$ cat src/rtl/proc_pkg.sv
// rtl/proc_pkg.sv - shared opcode, step and field-width definitions for proc_param
//
// Purpose: constants and helpers shared by the processor top and its ALU.
//   opcode_t      : 3-bit instruction opcodes (mv, mvi, add, sub, mvnz, and, or, xor)
//   tstep_t       : 2-bit control step T0..T3
//   ir_field_bits : number of IR bits carrying opcode + X + Y
//   ir_spare_bits : low instruction bits left over (negative means illegal sizing)
//   is_alu_op     : opcode runs the 4-step A/G datapath sequence
package proc_pkg;

  localparam int OPCODE_W = 3;

  typedef enum logic [2:0] {
    OP_MV   = 3'b000,
    OP_MVI  = 3'b001,
    OP_ADD  = 3'b010,
    OP_SUB  = 3'b011,
    OP_MVNZ = 3'b100,
    OP_AND  = 3'b101,
    OP_OR   = 3'b110,
    OP_XOR  = 3'b111
  } opcode_t;

  typedef enum logic [1:0] {
    T0 = 2'd0,
    T1 = 2'd1,
    T2 = 2'd2,
    T3 = 2'd3
  } tstep_t;

  function automatic int ir_field_bits(input int reg_aw);
    return OPCODE_W + 2 * reg_aw;
  endfunction

  function automatic int ir_spare_bits(input int data_w, input int reg_aw);
    return data_w - ir_field_bits(reg_aw);
  endfunction

  function automatic logic is_alu_op(input opcode_t op);
    return (op == OP_ADD) || (op == OP_SUB) || (op == OP_AND) ||
           (op == OP_OR)  || (op == OP_XOR);
  endfunction

endpackage

$ cat src/rtl/proc_alu.sv
// rtl/proc_alu.sv - combinational ALU for proc_param
//
// Purpose: computes a op b for the ALU opcodes and flags a zero result.
// Ports:
//   a      in  DATA_W  first operand (register A)
//   b      in  DATA_W  second operand (current bus value)
//   op     in  3       opcode from IR
//   result out DATA_W  a op b, modulo 2**DATA_W for add/sub
//   zero   out 1       result == 0
module proc_alu
  import proc_pkg::*;
#(
  parameter int DATA_W = 9
) (
  input  logic [DATA_W-1:0] a,
  input  logic [DATA_W-1:0] b,
  input  logic [2:0]        op,
  output logic [DATA_W-1:0] result,
  output logic              zero
);

  always_comb begin
    result = b;
    case (opcode_t'(op))
      OP_ADD:  result = a + b;
      OP_SUB:  result = a - b;
      OP_AND:  result = a & b;
      OP_OR:   result = a | b;
      OP_XOR:  result = a ^ b;
      default: result = b;
    endcase
  end

  assign zero = (result == '0);

endmodule

$ cat src/rtl/proc_param.sv
// rtl/proc_param.sv - parametrised multicycle single-bus processor
//
// Purpose: fetches an instruction from DIN in T0 and executes it over one
// shared bus in T1..T3. Holds IR, A, G, the zero flag, the register file,
// the bus multiplexer and the control FSM.
// Ports:
//   Clock    in  1       rising-edge clock
//   Resetn   in  1       asynchronous active-low reset
//   DIN      in  DATA_W  instruction word in T0, immediate in T1 of mvi
//   Run      in  1       start request, only looked at in T0
//   Done     out 1       high in the final step of each instruction
//   BusWires out DATA_W  shared bus value
//   Busy     out 1       high whenever the step is not T0
module proc_param
  import proc_pkg::*;
#(
  parameter int DATA_W = 9,
  parameter int REG_AW = 3
) (
  input  logic              Clock,
  input  logic              Resetn,
  input  logic [DATA_W-1:0] DIN,
  input  logic              Run,
  output logic              Done,
  output logic [DATA_W-1:0] BusWires,
  output logic              Busy
);

  localparam int NUM_REGS = 2 ** REG_AW;
  localparam int IR_W     = ir_field_bits(REG_AW);

  if (ir_spare_bits(DATA_W, REG_AW) < 0) begin : g_bad_params
    $fatal(1, "proc_param: DATA_W must be at least 3 + 2*REG_AW");
  end

  // IR keeps only opcode, X and Y; the spare low instruction bits carry no meaning.
  logic [IR_W-1:0]   ir;
  logic [DATA_W-1:0] a_reg;
  logic [DATA_W-1:0] g_reg;
  logic              z_flag;
  logic [DATA_W-1:0] regs [NUM_REGS];

  tstep_t tstep;
  tstep_t tstep_next;

  opcode_t           opcode;
  logic [REG_AW-1:0] rx;
  logic [REG_AW-1:0] ry;

  // Bus drivers (one-hot per step) and register load enables.
  logic                din_out;
  logic                g_out;
  logic [NUM_REGS-1:0] r_out;
  logic                ir_in;
  logic                a_in;
  logic                g_in;
  logic [NUM_REGS-1:0] r_in;

  logic [DATA_W-1:0] alu_result;
  logic              alu_zero;

  assign opcode = opcode_t'(ir[IR_W-1 -: OPCODE_W]);
  assign rx     = ir[IR_W-OPCODE_W-1 -: REG_AW];
  assign ry     = ir[REG_AW-1:0];

  proc_alu #(
    .DATA_W (DATA_W)
  ) u_alu (
    .a      (a_reg),
    .b      (BusWires),
    .op     (opcode),
    .result (alu_result),
    .zero   (alu_zero)
  );

  // Control: next step, bus driver selection and load enables.
  always_comb begin
    tstep_next = tstep;
    Done       = 1'b0;
    din_out    = 1'b0;
    g_out      = 1'b0;
    r_out      = '0;
    ir_in      = 1'b0;
    a_in       = 1'b0;
    g_in       = 1'b0;
    r_in       = '0;

    case (tstep)
      T0: begin
        if (Run) begin
          ir_in      = 1'b1;
          tstep_next = T1;
        end
      end

      T1: begin
        if (is_alu_op(opcode)) begin
          r_out[rx]  = 1'b1;
          a_in       = 1'b1;
          tstep_next = T2;
        end else begin
          case (opcode)
            OP_MVI: begin
              din_out   = 1'b1;
              r_in[rx]  = 1'b1;
            end
            OP_MVNZ: begin
              r_out[ry] = 1'b1;
              r_in[rx]  = ~z_flag;
            end
            default: begin
              r_out[ry] = 1'b1;
              r_in[rx]  = 1'b1;
            end
          endcase
          Done       = 1'b1;
          tstep_next = T0;
        end
      end

      // Only ALU opcodes ever reach T2/T3.
      T2: begin
        r_out[ry]  = 1'b1;
        g_in       = 1'b1;
        tstep_next = T3;
      end

      T3: begin
        g_out      = 1'b1;
        r_in[rx]   = 1'b1;
        Done       = 1'b1;
        tstep_next = T0;
      end

      default: tstep_next = T0;
    endcase
  end

  // Drivers are one-hot, so OR-ing the gated sources is the bus; zero when idle.
  always_comb begin
    BusWires = '0;
    if (din_out) BusWires = BusWires | DIN;
    if (g_out)   BusWires = BusWires | g_reg;
    for (int k = 0; k < NUM_REGS; k++) begin
      if (r_out[k]) BusWires = BusWires | regs[k];
    end
  end

  assign Busy = (tstep != T0);

  always_ff @(posedge Clock or negedge Resetn) begin
    if (!Resetn) begin
      tstep  <= T0;
      ir     <= '0;
      a_reg  <= '0;
      g_reg  <= '0;
      z_flag <= 1'b1;
      for (int k = 0; k < NUM_REGS; k++) begin
        regs[k] <= '0;
      end
    end else begin
      tstep <= tstep_next;
      if (ir_in) ir    <= DIN[DATA_W-1 -: IR_W];
      if (a_in)  a_reg <= BusWires;
      if (g_in) begin
        g_reg  <= alu_result;
        z_flag <= alu_zero;
      end
      for (int k = 0; k < NUM_REGS; k++) begin
        if (r_in[k]) regs[k] <= BusWires;
      end
    end
  end

endmodule

$ cat config.mk
export PLATFORM = ihp-sg13g2
export DESIGN_NAME = proc_param
export DESIGN_NICKNAME = d
export VERILOG_FILES = /design/src/rtl/proc_pkg.sv /design/src/rtl/proc_alu.sv /design/src/rtl/proc_param.sv
export SDC_FILE = /design/constraint.sdc
export NUM_CORES = 1
export LEC_CHECK = 0
export ABC_AREA = 1
export BUFFER_PORTS_ARGS = -buffer_cell sg13g2_buf_2
export CAP_MARGIN = 20
export CELL_PAD_IN_SITES_DETAIL_PLACEMENT = 0
export CELL_PAD_IN_SITES_GLOBAL_PLACEMENT = 1
export CORE_MARGIN = 24
export CORE_UTILIZATION = 53
export CTS_BUF_LIST = sg13g2_buf_16
export DETAILED_ROUTE_END_ITERATION = 12
export PLACE_DENSITY_LB_ADDON = 0.1
export SLEW_MARGIN = 0
export SYNTH_ARGS = -nofsm -noshare
export SYNTH_HDL_FRONTEND = slang
export SYNTH_SLANG_ARGS = --single-unit
$ cat constraint.sdc
create_clock -name Clock -period 5.57 [get_ports Clock]
set_input_delay 0.2785 -clock Clock [delete_from_list [all_inputs] [get_ports Clock]]
set_output_delay 0.2785 -clock Clock [all_outputs]
set_load 0.01 [all_outputs]
Word level (Yosys, flattened, before mapping)
Cells that the tools add are included.
{ "classes": {"order_cmp": 4, "n_addsub": 2, "n_eq_ne": 11, "mux": 35, "n_reduce_logical": 9, "bitwise_logic": 14} }
{ "ops": {"columns": ["op", "count"], "rows": [
  ["2-to-1 mux 9 bit", 10],
  ["OR 9 bit", 10],
  ["case mux 9 bit (5 select lines)", 1],
  ["2-to-1 mux 8 bit", 4],
  ["case mux 8 bit (2 select lines)", 2],
  ["== test 3 bit, second input constant", 4],
  ["2-to-1 mux 1 bit", 12],
  ["adder 9 bit", 1],
  ["AND 9 bit", 1],
  ["zero test 9 bit", 1],
  ["subtractor 9 bit", 1],
  ["XOR 9 bit", 1],
  ["AND 8 bit", 1],
  ["less-than comparator 3 x 4 -> 1 bit, second input constant", 2],
  ["case mux 2 bit (4 select lines)", 1],
  ["demux 1 bit (select 3 bit)", 2],
  ["== test 3 x 2 -> 1 bit, second input constant", 2],
  [">= comparator 3 x 1 -> 1 bit, second input constant", 2],
  ["== test 2 bit, second input constant", 2],
  ["logical OR 1 bit", 4],
  ["2-to-1 mux 2 bit", 2],
  ["== test 3 x 1 -> 1 bit, second input constant", 1],
  ["== test 2 x 1 -> 1 bit, second input constant", 1],
  ["logical AND 1 bit", 2],
  ["other kinds (5)", 5]
]} }
{ "totals": {"register_bits": 102, "inputBits": 12, "out_inout_bits": 11, "wordCells": 88} }

Logic depth before layout (Yosys ltp)
Gate-level depths: netlist of the first run.
{ "logic_depth": {"depth_word": 29, "depth_mapped": 32, "depth_no_buf": 30} }

By module
From an unflattened synthesis of the first run, not the netlist that was laid out.
{ "unflattened": {"cells_unflattened": 790, "area_unflattened_um2": 11209.3} }
{ "modules_own_cells": {"columns": ["module", "n_inst", "seq_area_each_um2", "cells_per_inst", "area_per_inst_um2"], "rows": [
  ["proc_param", 1, 4996.9, 633, 9752.4],
  ["proc_alu", 1, 0.0, 157, 1456.9]
]} }

Least setup slack after synthesis of the first run
Ideal clock, no wire load.
{ "synth_path": {"kind": "register -> register", "startpoint": "register ir[6]", "endpoint": "register z_flag", "setup_ns": 0.118, "setup_slack_ns": 3.277, "t_required_ns": 5.452, "path_stages_with_launch": 32, "synth_period_minus_slack_ns": 2.293, "n_path_buf": 4, "arrival_ns": 2.175, "path_cell_list": "dfrbpq_1 > buf_8 > nand2_2 > buf_8 > a21oi_2 > inv_1 > o21ai_1 > buf_4 > inv_4 > nor2b_2 > nor2_1 > nand3_1 > buf_8 > nor2_2 > nor2b_1 > xnor2_1 > nor2_1 > o21ai_1 > nand2_1 > nand2_2 > nand2_2 > nand2_1 > nand2_2 > nand2_2 > nand2_2 > nand2_1 > nand2_2 > nand3_1 > nand2_2 > nor2_1 > nor2b_1 > nor2b_2"} }
{ "synth_between": {"elab_chain_len": 29, "word_cells_on_any_way": 42, "cone_classes": "add/sub: 2; eq/ne: 6; mux: 17; bitwise: 12; reduce/logical: 5"} }
{ "synth_rtl": {"columns": ["element", "line", "source"], "rows": [
  ["start: declaration", "proc_param.sv:37", "logic [IR_W-1:0] ir;"],
  ["start signal: assignment", "proc_param.sv:163", "if (ir_in) ir <= DIN[DATA_W-1 -: IR_W];"],
  ["== test 3 x 2 -> 1 bit", "proc_pkg.sv:40", "return (op == OP_ADD) || (op == OP_SUB) || (op == OP_AND) ||"],
  ["logical OR 1 bit (3 in series)", "proc_pkg.sv:40", null],
  ["logical OR 1 bit", "proc_pkg.sv:41", "(op == OP_OR) || (op == OP_XOR);"],
  ["2-to-1 mux 1 bit", "proc_param.sv:97", "if (is_alu_op(opcode)) begin"],
  ["2-to-1 mux 1 bit", "proc_param.sv:88", "case (tstep)"],
  ["2-to-1 mux 9 bit", "proc_param.sv:142", "if (din_out) BusWires = BusWires | DIN;"],
  ["OR 9 bit", "proc_param.sv:143", "if (g_out) BusWires = BusWires | g_reg;"],
  ["2-to-1 mux 9 bit", "proc_param.sv:143", null],
  ["[12 not listed]", null, null],
  ["OR 9 bit", "proc_param.sv:145", "if (r_out[k]) BusWires = BusWires | regs[k];"],
  ["2-to-1 mux 9 bit", "proc_param.sv:145", null],
  ["OR 9 bit", "proc_param.sv:145", null],
  ["2-to-1 mux 9 bit (*)", "proc_param.sv:145", null],
  ["via BusWires[1]", "proc_param.sv:25", "output logic [DATA_W-1:0] BusWires,"],
  ["subtractor 9 bit, or another cell as far along", "proc_alu.sv:26", "OP_SUB: result = a - b;"],
  ["case mux 9 bit (5 select lines) (*)", "proc_alu.sv:24", "case (opcode_t'(op))"],
  ["zero test 9 bit (*)", "proc_alu.sv:34", "assign zero = (result == '0);"],
  ["end signal: assignment", "proc_param.sv:167", "z_flag <= alu_zero;"],
  ["end: declaration", "proc_param.sv:40", "logic z_flag;"]
]} }
The timed path passes the listed nets; every way through them passes the cells marked *.
A chain may end at the register's enable or synchronous reset.

Worst setup path after layout of the first run
{ "layout_path": {"startpoint": "register ir[7]", "endpoint": "register z_flag"} }
{ "layout_between": {"elab_chain_len": 29, "word_cells_on_any_way": 42, "cone_classes": "add/sub: 2; eq/ne: 6; mux: 17; bitwise: 12; reduce/logical: 5"} }
{ "layout_rtl": {"columns": ["element", "line"], "rows": [
  ["== test 3 x 2 -> 1 bit", "proc_pkg.sv:40, proc_alu.sv:24"],
  ["logical OR 1 bit (3 in series)", "proc_pkg.sv:40"],
  ["logical OR 1 bit", "proc_pkg.sv:41"],
  ["2-to-1 mux 1 bit", "proc_param.sv:97"],
  ["2-to-1 mux 1 bit", "proc_param.sv:88"],
  ["2-to-1 mux 9 bit", "proc_param.sv:142"],
  ["OR 9 bit", "proc_param.sv:143"],
  ["2-to-1 mux 9 bit", "proc_param.sv:143"],
  ["[11 not listed]", null],
  ["2-to-1 mux 9 bit", "proc_param.sv:145"],
  ["OR 9 bit", "proc_param.sv:145"],
  ["2-to-1 mux 9 bit", "proc_param.sv:145"],
  ["OR 9 bit", "proc_param.sv:145"],
  ["2-to-1 mux 9 bit", "proc_param.sv:145"],
  ["subtractor 9 bit, or another cell as far along", "proc_alu.sv:26"],
  ["case mux 9 bit (5 select lines) (*)", "proc_alu.sv:24"],
  ["zero test 9 bit (*)", "proc_alu.sv:34"]
]} }
Mark *: on every way between the ends. The rest lies on a longest branch, timed or not.

==> results.toml, run 1 <==
[critical_path]
cp-end-kind = "flip-flop"
startpoint_type = "flip-flop"
cp-startpoint = "ir[7]"
crit_required_ps = 5670
reg2reg_from = "ir[7]"
endpoint = "z_flag"
r2r_end = "z_flag"
cp.arrival_ps = 3270
crit_path_max_fanout = 8
reg2reg_slack_ps = 2400
critical_path_class = "flip-flop to flip-flop"
reg2reg_depth = 27

[sta]
max-slew-margin-rel = 0.708
max_freq_mhz = 315
hold_violations = 0
setup_viol = 0
drv_slew = 0
rsz0062_at_grt = "no"
min_period_over_period = 0.570
setup-tns-final_ps = 0
fanout_violations = 1
finClkSkew_ps = 5.14
worstMarginPinSlew_ps = 732
finalCriticalPeriod_ps = 3170

[grt]
antenna_found_initial = 0
grt_usage = 0.0807
busiest_layer = "Metal2"
grt_pass1_wl_mm = 31.6
overflow = 0
metal4_usage = 0.00210
grt_pass1_vias = 4914
grt_max_degree = 17
metal3_usage = 0.135
grt_use_metal2 = 0.192

[route]
vias = 4796
drc = 0
wl_mm = 19.9
drtAntennaViolNets = 0
drtPass1Iterations = 4
drtIter0Drc = 236
avgViaCountPerCell = 6.47
routedWlPerCell_um = 26.9

[floorplan]
pin_count = 23
die_w_um = 186
die_h_um = 186
start_util = 0.553
fp.coreArea_sq_mm = 0.0182
num_rows = 35
die_area_sq_mm = 0.0345
nWellTaps = 0

[cells_and_area]
diodes = 0
drive_above_1_share = 0.0985
area_delta_synth_final_pct = 10.2
final_util = 0.610
nNetsFinal = 745
n_fill_cell = 968
multi_input_area_sq_mm = 0.00436
largest_reg_flops = 72
seqCellArea_sq_mm = 0.00500
stdcell_area_sq_mm = 0.0111
top_register = "regs"

[job]
drv_cap = 0

[clock_network]
cts_resized = 0
clock_latency_ps = 210
tritoncts = "done"
clk_pin_slew_worst_paths_ps = 30
clock-root-buffer = "buf_16"
cts_sinks = 102
holdBufCountCts = 0
numCtsBuffers = 17
cts_setup_buffers = 0
h-tree-depth = 4
clockBufferDepth = 2

[yosys]
ys_types = 30
syn-cell-area_sq_mm = 0.0101
synth_warnings = 1
synth.avg_cell_area_sq_um = 14.8
netlist_top_cells_area = "dfrbpq_1 (50%), a21oi_1 (8.5%), nor2_1 (7.6%), nand2_1 (6.1%), o21ai_1 (3.6%)"
synthCells = 679
yosys.cell_count.top_type = "nor2_1"
synth-seq-cells = 102
synth_top_area_share = 0.497
yosysTopAreaCell = "dfrbpq_1"
synth_fp_nets = 691
yosysSeqAreaShare = 0.497
synthTopCellsByCount = "nor2_1 (105), dfrbpq_1 (102), a21oi_1 (94)"
ys.flop_type = "dfrbpq_1"

[placement]
hpwl_mm = 15.6
port_buffers = 22
gp_congestion = 0.465
place_area_sq_mm = 0.0102

[run_status]
violations = "fanout limit"
status = "finished with violations"

[worst_hold_path]
hold_path.class = "input port to flip-flop"
## layout by cell type (no fill, tap or decap), types with 3 or more instances in the layout
cell	count
buf_2	22
nand2_1	84
dfrbpq_1	102
mux2_1	10
nor3_1	18
inv_4	3
nand2b_1	12
nand2_2	22
nor2_1	105
nor2_2	4
o21ai_1	40
xnor2_1	12
buf_1	55
a22oi_1	23
nand4_1	5
nor2b_1	22
buf_16	17
nand3_1	22
inv_1	56
a21oi_1	94
a221oi_1	3
## per-layer routing
| layer | part of all wire | wire length [um] |
|---|---|---|
| Metal2 | 0.50 | 9900 |
| Metal4 | 0.031 | 620 |
| Metal5 | 0 | 0 |
| Metal3 | 0.47 | 9410 |
## kinds of logic (layout without fill, tap and decap cells)
family / Yosys count / after routing / synth area share
AO/OA/AOI/OAI: 163 / 163 / 0.154
flip-flops: 102 / 102 / 0.497
buffers and inverters: 92 / 154 / 0.0688
AND/OR/NAND/NOR: 299 / 299 / 0.243
XOR/XNOR: 13 / 13 / 0.0188
multiplexers: 10 / 10 / 0.0181
## metrics by stage
stage                     hold WS (ps)  worst slack, ps  cells
after CTS                          229             2400    741
after global placement             292             2530    714
after detailed placement           293             2420    714
final                              254             2400    741
after global routing               233             2030    741
after floorplan                    276             3280    679
## critical path: stages, from the launching register on
cell and delay, ps:
dfrbpq_1 250, inv_1 130, a21oi_2 130, buf_1 190, inv_1 80, o21ai_1 440, inv_4 110, nor2b_2 80
nor2_1 50, nand3_1 180, nand3_1 150, a21oi_1 130, a21oi_1 80, o21ai_1 150, nand2_1 110, nand2_2 60
nand2_2 50, nand2_1 60, nand2_2 60, nand2_2 40, nand2_2 60, nand2_1 50, nand2_2 70, nand3_1 60
nand2_2 60, nor2_1 60, nor2b_1 120, nor2b_2 40
## worst min-delay path by stage
| stage | startpoint | end | slack, ps | depth (start not counted) |
|---|---|---|---|---|
| after global placement | regs[68] | regs[68] | 290 | 2 |
| final | DIN[8] | ir[8] | 250 | 3 |
| after global routing | DIN[6] | ir[6] | 230 | 3 |
| after floorplan | g_reg[8] | g_reg[8] | 280 | 2 |
| after detailed placement | regs[27] | regs[27] | 290 | 2 |
| after CTS | DIN[6] | ir[6] | 230 | 3 |
## area by class of cell
| type | instances | share of cell area |
|---|---|---|
| sequential | 102 | 0.451 |
| multi-input combinational | 485 | 0.394 |
| clock buffer | 17 | 0.0696 |
| timing repair buffer | 77 | 0.0541 |
| inverter | 50 | 0.0262 |
| clock inverter | 10 | 0.00491 |
Power of run 1 is not shown: default switching activity piles up to over one toggle a cycle in this logic, so the estimate is an artifact.
==> run 2, diff against run 1 <==
--- a/config.mk
+++ b/config.mk
@@ -5,13 +5,13 @@
 export SDC_FILE = /design/constraint.sdc
 export NUM_CORES = 1
 export LEC_CHECK = 0
-export ABC_AREA = 1
+export ABC_AREA = 0
 export BUFFER_PORTS_ARGS = -buffer_cell sg13g2_buf_2
 export CAP_MARGIN = 20
 export CELL_PAD_IN_SITES_DETAIL_PLACEMENT = 0
 export CELL_PAD_IN_SITES_GLOBAL_PLACEMENT = 1
 export CORE_MARGIN = 24
-export CORE_UTILIZATION = 53
+export CORE_UTILIZATION = 50
 export CTS_BUF_LIST = sg13g2_buf_16
 export DETAILED_ROUTE_END_ITERATION = 12
 export PLACE_DENSITY_LB_ADDON = 0.1
==> constraint.sdc (replaced) <==
create_clock -name Clock -period 3.2 [get_ports Clock]
set_input_delay 0.16 -clock Clock [delete_from_list [all_inputs] [get_ports Clock]]
set_output_delay 0.16 -clock Clock [all_outputs]
set_load 0.01 [all_outputs]
==> run 2 against run 1 <==
Against the previous run:
- the flow still finishes with violations (fanout limit)
- flip-flop and latch count is the same
- maximum frequency grew 6.2%
- sequential share of layout area shrank 7.1 points
- die area grew 18%
- via count grew 33%
- first-iteration DRC count grew 88%
- worst hold slack lost 120 ps
- highest routed layer is now Metal5
==> results.toml, run 2 <==
[critical_path]
startpoint_type = "flip-flop"
cp-end-kind = "flip-flop"
cp.arrival_ps = 3070
reg2reg_slack_ps = 210
cp-startpoint = "ir[0]"
crit_path_max_fanout = 8
critical_path_class = "flip-flop to flip-flop"
crit_required_ps = 3290
reg2reg_from = "ir[0]"

[clock_network]
clockBufferDepth = 2
holdBufCountCts = 0
clk_pin_slew_worst_paths_ps = 30
numCtsBuffers = 17
cts_sinks = 102
clock-root-buffer = "buf_16"
tritoncts = "done"
clock_latency_ps = 220
h-tree-depth = 4

[route]
avgViaCountPerCell = 6.98
drc = 0
routed-wl-metal3_mm = 12.9
wl_mm = 27.3
dr.max_layer_used = "Metal5"
vias = 6366
drtIter0Drc = 444
drtPass1Iterations = 4
wl_metal2_mm = 13.4
routedWlPerCell_um = 29.9
drtAntennaViolNets = 0
routed-wl-metal4_um = 984

[yosys]
synth.avg_cell_area_sq_um = 14.5
synthTopCellsByCount = "nor2_1 (113), dfrbpq_1 (102), a21oi_1 (100)"
yosys.cell_count.top_type = "nor2_1"
netlist_top_cells_area = "dfrbpq_1 (42%), a21oi_1 (7.7%), nor2_1 (6.9%), o21ai_1 (4.4%), mux2_1 (4.3%)"
synthCells = 814
synth_fp_nets = 826
synth-seq-cells = 102
synth_warnings = 1
yosysSeqAreaShare = 0.423
synth_top_area_share = 0.423
yosysTopAreaCell = "dfrbpq_1"
syn-cell-area_sq_mm = 0.0118
ys.flop_type = "dfrbpq_1"
ys_types = 35

[grt]
grt_pass1_vias = 6200
grt_pass1_wl_mm = 42.3
overflow = 0
grt_usage = 0.0881
antenna_found_initial = 0
grt_max_degree = 17

[cells_and_area]
diodes = 0
seqCellArea_sq_mm = 0.00500
n_fill_cell = 1275
top_register = "regs"
multi_input_area_sq_mm = 0.00598
drive_above_1_share = 0.0789
largest_reg_flops = 72
area_delta_synth_final_pct = 11.4
final_cell_mix = "buf_1 (118), nor2_1 (113), dfrbpq_1 (102), a21oi_1 (100), nand2_1 (58)"
layout_commonest_cell = "buf_1"
nNetsFinal = 916

[sta]
finClkSkew_ps = 8.72
max-slew-margin-rel = 0.729
fanout_violations = 1
max_freq_mhz = 335
setup-tns-final_ps = 0
drv_slew = 0
setup_viol = 0
worstMarginPinSlew_ps = 679
hold_violations = 0
finalCriticalPeriod_ps = 2990
min_period_over_period = 0.933

[placement]
port_buffers = 22
gp_congestion = 0.503
hpwl_mm = 21.1

[floorplan]
fp.coreArea_sq_mm = 0.0226
start_util = 0.521
num_rows = 39
die_h_um = 202
die_w_um = 202
nWellTaps = 0
pin_count = 23
die_area_sq_mm = 0.0407

[job]
drv_cap = 0

[run_status]
violations = "fanout limit"
status = "finished with violations"

[worst_hold_path]
hold_path.class = "input port to flip-flop"
hold_path.startpoint = "Run"
-- run 2: changes by cell type after synthesis, sizes merged, moves of 14 or more --
cell    delta
inv       -17
a221oi    +14
nor4      +19
and2      +26
o21ai     +17
nand4     +18
mux2      +18
nand2     -48
buf       +38
-- run 2: kinds of logic (layout without fill, tap and decap cells) --
group	after synthesis	after routing	synth area share
and+or+nand+nor	340	340	0.261
AOI/OAI and AO/OA	221	221	0.188
buffers and inverters	113	211	0.0729
DFF	102	102	0.423
muxes	28	28	0.0430
xor gates and xnor gates	10	10	0.0123
-- run 2: worst max-delay path, cell delays in order, from the launching register on --
cell and delay, ps:
dfrbpq_1 290, buf_2 160, nor2_1 110, nand2_1 70, o21ai_1 90, buf_1 150
and2_1 140, nor4_2 220, buf_2 160, nand4_1 190, buf_1 150, nor3_2 170
nor4_2 120, or4_1 280, nand4_1 80, and3_1 130, nand4_1 140, and4_1 130
a22oi_1 60
-- run 2: layout make-up --
class | instances | share of cell area
Clock inverter | 10 | 0.00414
Sequential cell | 102 | 0.380
Timing Repair Buffer | 151 | 0.0883
Inverter | 33 | 0.0141
Clock buffer | 17 | 0.0586
Multi-Input combinational cell | 599 | 0.455
-- run 2: path summary, 6_finish.rpt --
check / to / cells past startpoint
max in group asynchronous: ir[3] / 4
min in group asynchronous: regs[26] / 1
setup reg to reg: z_flag / 18
hold reg to reg: g_reg[0] / 2
hold / removal: tstep[0] / 3
setup / recovery: z_flag / 18
-- run 2: stage by stage --
stage	instance area [sq um]	setup WS [ps]	cells	hold WS [ps]	util
5_1_grt	13200	-23.7	912	118	0.581
4_1_cts	12900	65.3	892	118	0.572
3_3_place_gp	12100	14.9	863	284	0.535
3_5_place_dp	12100	-119	863	283	0.535
2_1_floorplan	11800	753	814	257	-
6_report	13200	213	912	133	0.581
-- run 2: repair_timing --
action / in CTS / in global routing
endpoints found under the hold margin: 0 / 0
pin swaps: 1 / 7
setup buffers: 2 / 20
resized for setup: 0 / 9
setup endpoints to repair: 3 / 5
-- run 2: routing by layer --
metal / vias up / track usage
Metal5: - / 0
Metal4: 4 / 0.000850
Metal3: 222 / 0.149
Metal2: 3004 / 0.209
Metal1: 3136 / -
Power of run 2 is left out for the same reason.
==> run 3, diff against run 2 <==
--- a/config.mk
+++ b/config.mk
@@ -14,6 +14,7 @@
 export CORE_UTILIZATION = 50
 export CTS_BUF_LIST = sg13g2_buf_16
 export DETAILED_ROUTE_END_ITERATION = 12
+export MAX_ROUTING_LAYER = Metal4
 export PLACE_DENSITY_LB_ADDON = 0.1
 export SLEW_MARGIN = 0
 export SYNTH_ARGS = -nofsm -noshare
==> run 3 against run 2 <==
Against the previous run:
- the run still ends with fanout limit unresolved
- register-to-register slack barely moved
- global-route usage rose by 3.4 points
- flip-flop and latch count did not move
- clock skew fell by 1.4 ps
- utilization barely moved
- maximum frequency rose by 0.16%
- critical endpoint unchanged
- largest cell class unchanged
==> results.toml, run 3 (synthesized netlist as in run 2, its figures left out) <==
[cells_and_area]
nNetsFinal = 916
stdcell_area_sq_mm = 0.0131
layout_commonest_cell = "buf_1"
area_delta_synth_final_pct = 11.4
final_util = 0.581
drive_above_1_share = 0.0779
top_register = "regs"
final_cell_mix = "buf_1 (119), nor2_1 (113), dfrbpq_1 (102), a21oi_1 (100), nand2_1 (58)"
diodes = 0
largest_reg_flops = 72

[sta]
max_freq_mhz = 335
fanout_violations = 1
fin_ws_ps = 218
worstMarginPinSlew_ps = 688
setup-tns-final_ps = 0
min_period_over_period = 0.932
finalCriticalPeriod_ps = 2980
setup_viol = 0
drv_slew = 0
hold_violations = 0
max-slew-margin-rel = 0.726
finClkSkew_ps = 7.34

[route]
routedWlPerCell_um = 29.9
drtAntennaViolNets = 0
avgViaCountPerCell = 6.97
vias = 6359
drc = 0
drtIter0Drc = 464
wl_mm = 27.3
drtPass1Iterations = 4

[floorplan]
die_area_sq_mm = 0.0407
start_util = 0.521
die_w_um = 202
pin_count = 23
num_rows = 39
fp.coreArea_sq_mm = 0.0226
nWellTaps = 0
die_h_um = 202

[grt]
antenna_found_initial = 0
grt_pass1_vias = 6235
grt_pass1_wl_mm = 42.4
overflow = 0
grt_max_degree = 17
grt_usage = 0.122

[critical_path]
critical_path_class = "flip-flop to flip-flop"
crit_required_ps = 3290
critPathSlowestCell = "dfrbpq_1"
r2r_end = "z_flag"
cp-startpoint = "ir[0]"
cpPeakStageDelay_ps = 290
startpoint_type = "flip-flop"
cp.arrival_ps = 3070
reg2reg_from = "ir[0]"
reg2reg_depth = 18
cp-end-kind = "flip-flop"
reg2reg_slack_ps = 220
critical_path.top_delay_family = "simple AND/OR/NAND/NOR gates"
critical_path_buf_inv_count = 4
crit_chain = "buf_2, nor2_1, nand2_1, o21ai_1, buf_1, and2_1, nor4_2, buf_1, nand4_1, buf_1, nor3_2, nor4_2, or4_1, nand4_1, and3_1, nand4_1, and4_1, a22oi_1"
crit_cells = 18
crit_path_max_fanout = 8

[placement]
gp_congestion = 0.622
hpwl_mm = 21.1
place_area_sq_mm = 0.0121
pre_cts_ws_ps = -119
port_buffers = 22

[run_status]
violations = "fanout limit"
status = "finished with violations"

[worst_hold_path]
hold_path.class = "input port to flip-flop"
hold_path.startpoint = "Run"
whs_endpoint = "tstep[0]"
holdPathStages = 3

[clock_network]
clock-root-buffer = "buf_16"
clock_latency_ps = 220
cts_sinks = 102
h-tree-depth = 4
tritoncts = "done"
clockBufferDepth = 2
clk_pin_slew_worst_paths_ps = 30
numCtsBuffers = 17

[job]
drv_cap = 0
run 3: per-layer routing:
metal   routed length (um)  up-vias  track usage  share of wire
Metal3               12900      200        0.148           0.47
Metal2               13400     3024        0.208           0.49
Metal4                1020        0      0.00149          0.038
Metal1                   -     3135            -              -
Metal5                   0        -            -              0
run 3: layout make-up:
| class | instances | area, sq um |
|---|---|---|
| clock buffer | 17 | 771 |
| multi-input combinational | 599 | 5980 |
| sequential | 102 | 5000 |
| timing repair buffer | 151 | 1160 |
| fill | 1275 | 9490 |
| clock inverter | 10 | 54.4 |
| inverter | 33 | 185 |
run 3: worst max-delay path by stage:
stage and endpoint:
2_1_floorplan z_flag, 3_3_place_gp z_flag, 3_5_place_dp z_flag, 4_1_cts z_flag, 5_1_grt z_flag, 6_report z_flag
run 3: stage by stage:
step / hold WS, ps / cells
floorplan: 257 / 814
global placement: 284 / 863
finish: 139 / 912
detailed placement: 283 / 863
CTS: 118 / 892
global route: 118 / 912
run 3: worst min-delay path, delay by kind of cell:
family | cells | cell delay (ps)
buf+inv | 1 | 70
simple gates | 2 | 100
run 3: repair_timing:
action / 4_1_cts / 5_1_grt
hold buffers: 0 / 0
pin swaps: 1 / 7
gates resized for setup: 0 / 8
setup buffers: 2 / 20
setup endpoints to repair: 3 / 5
Power of run 3 is left out for the same reason.
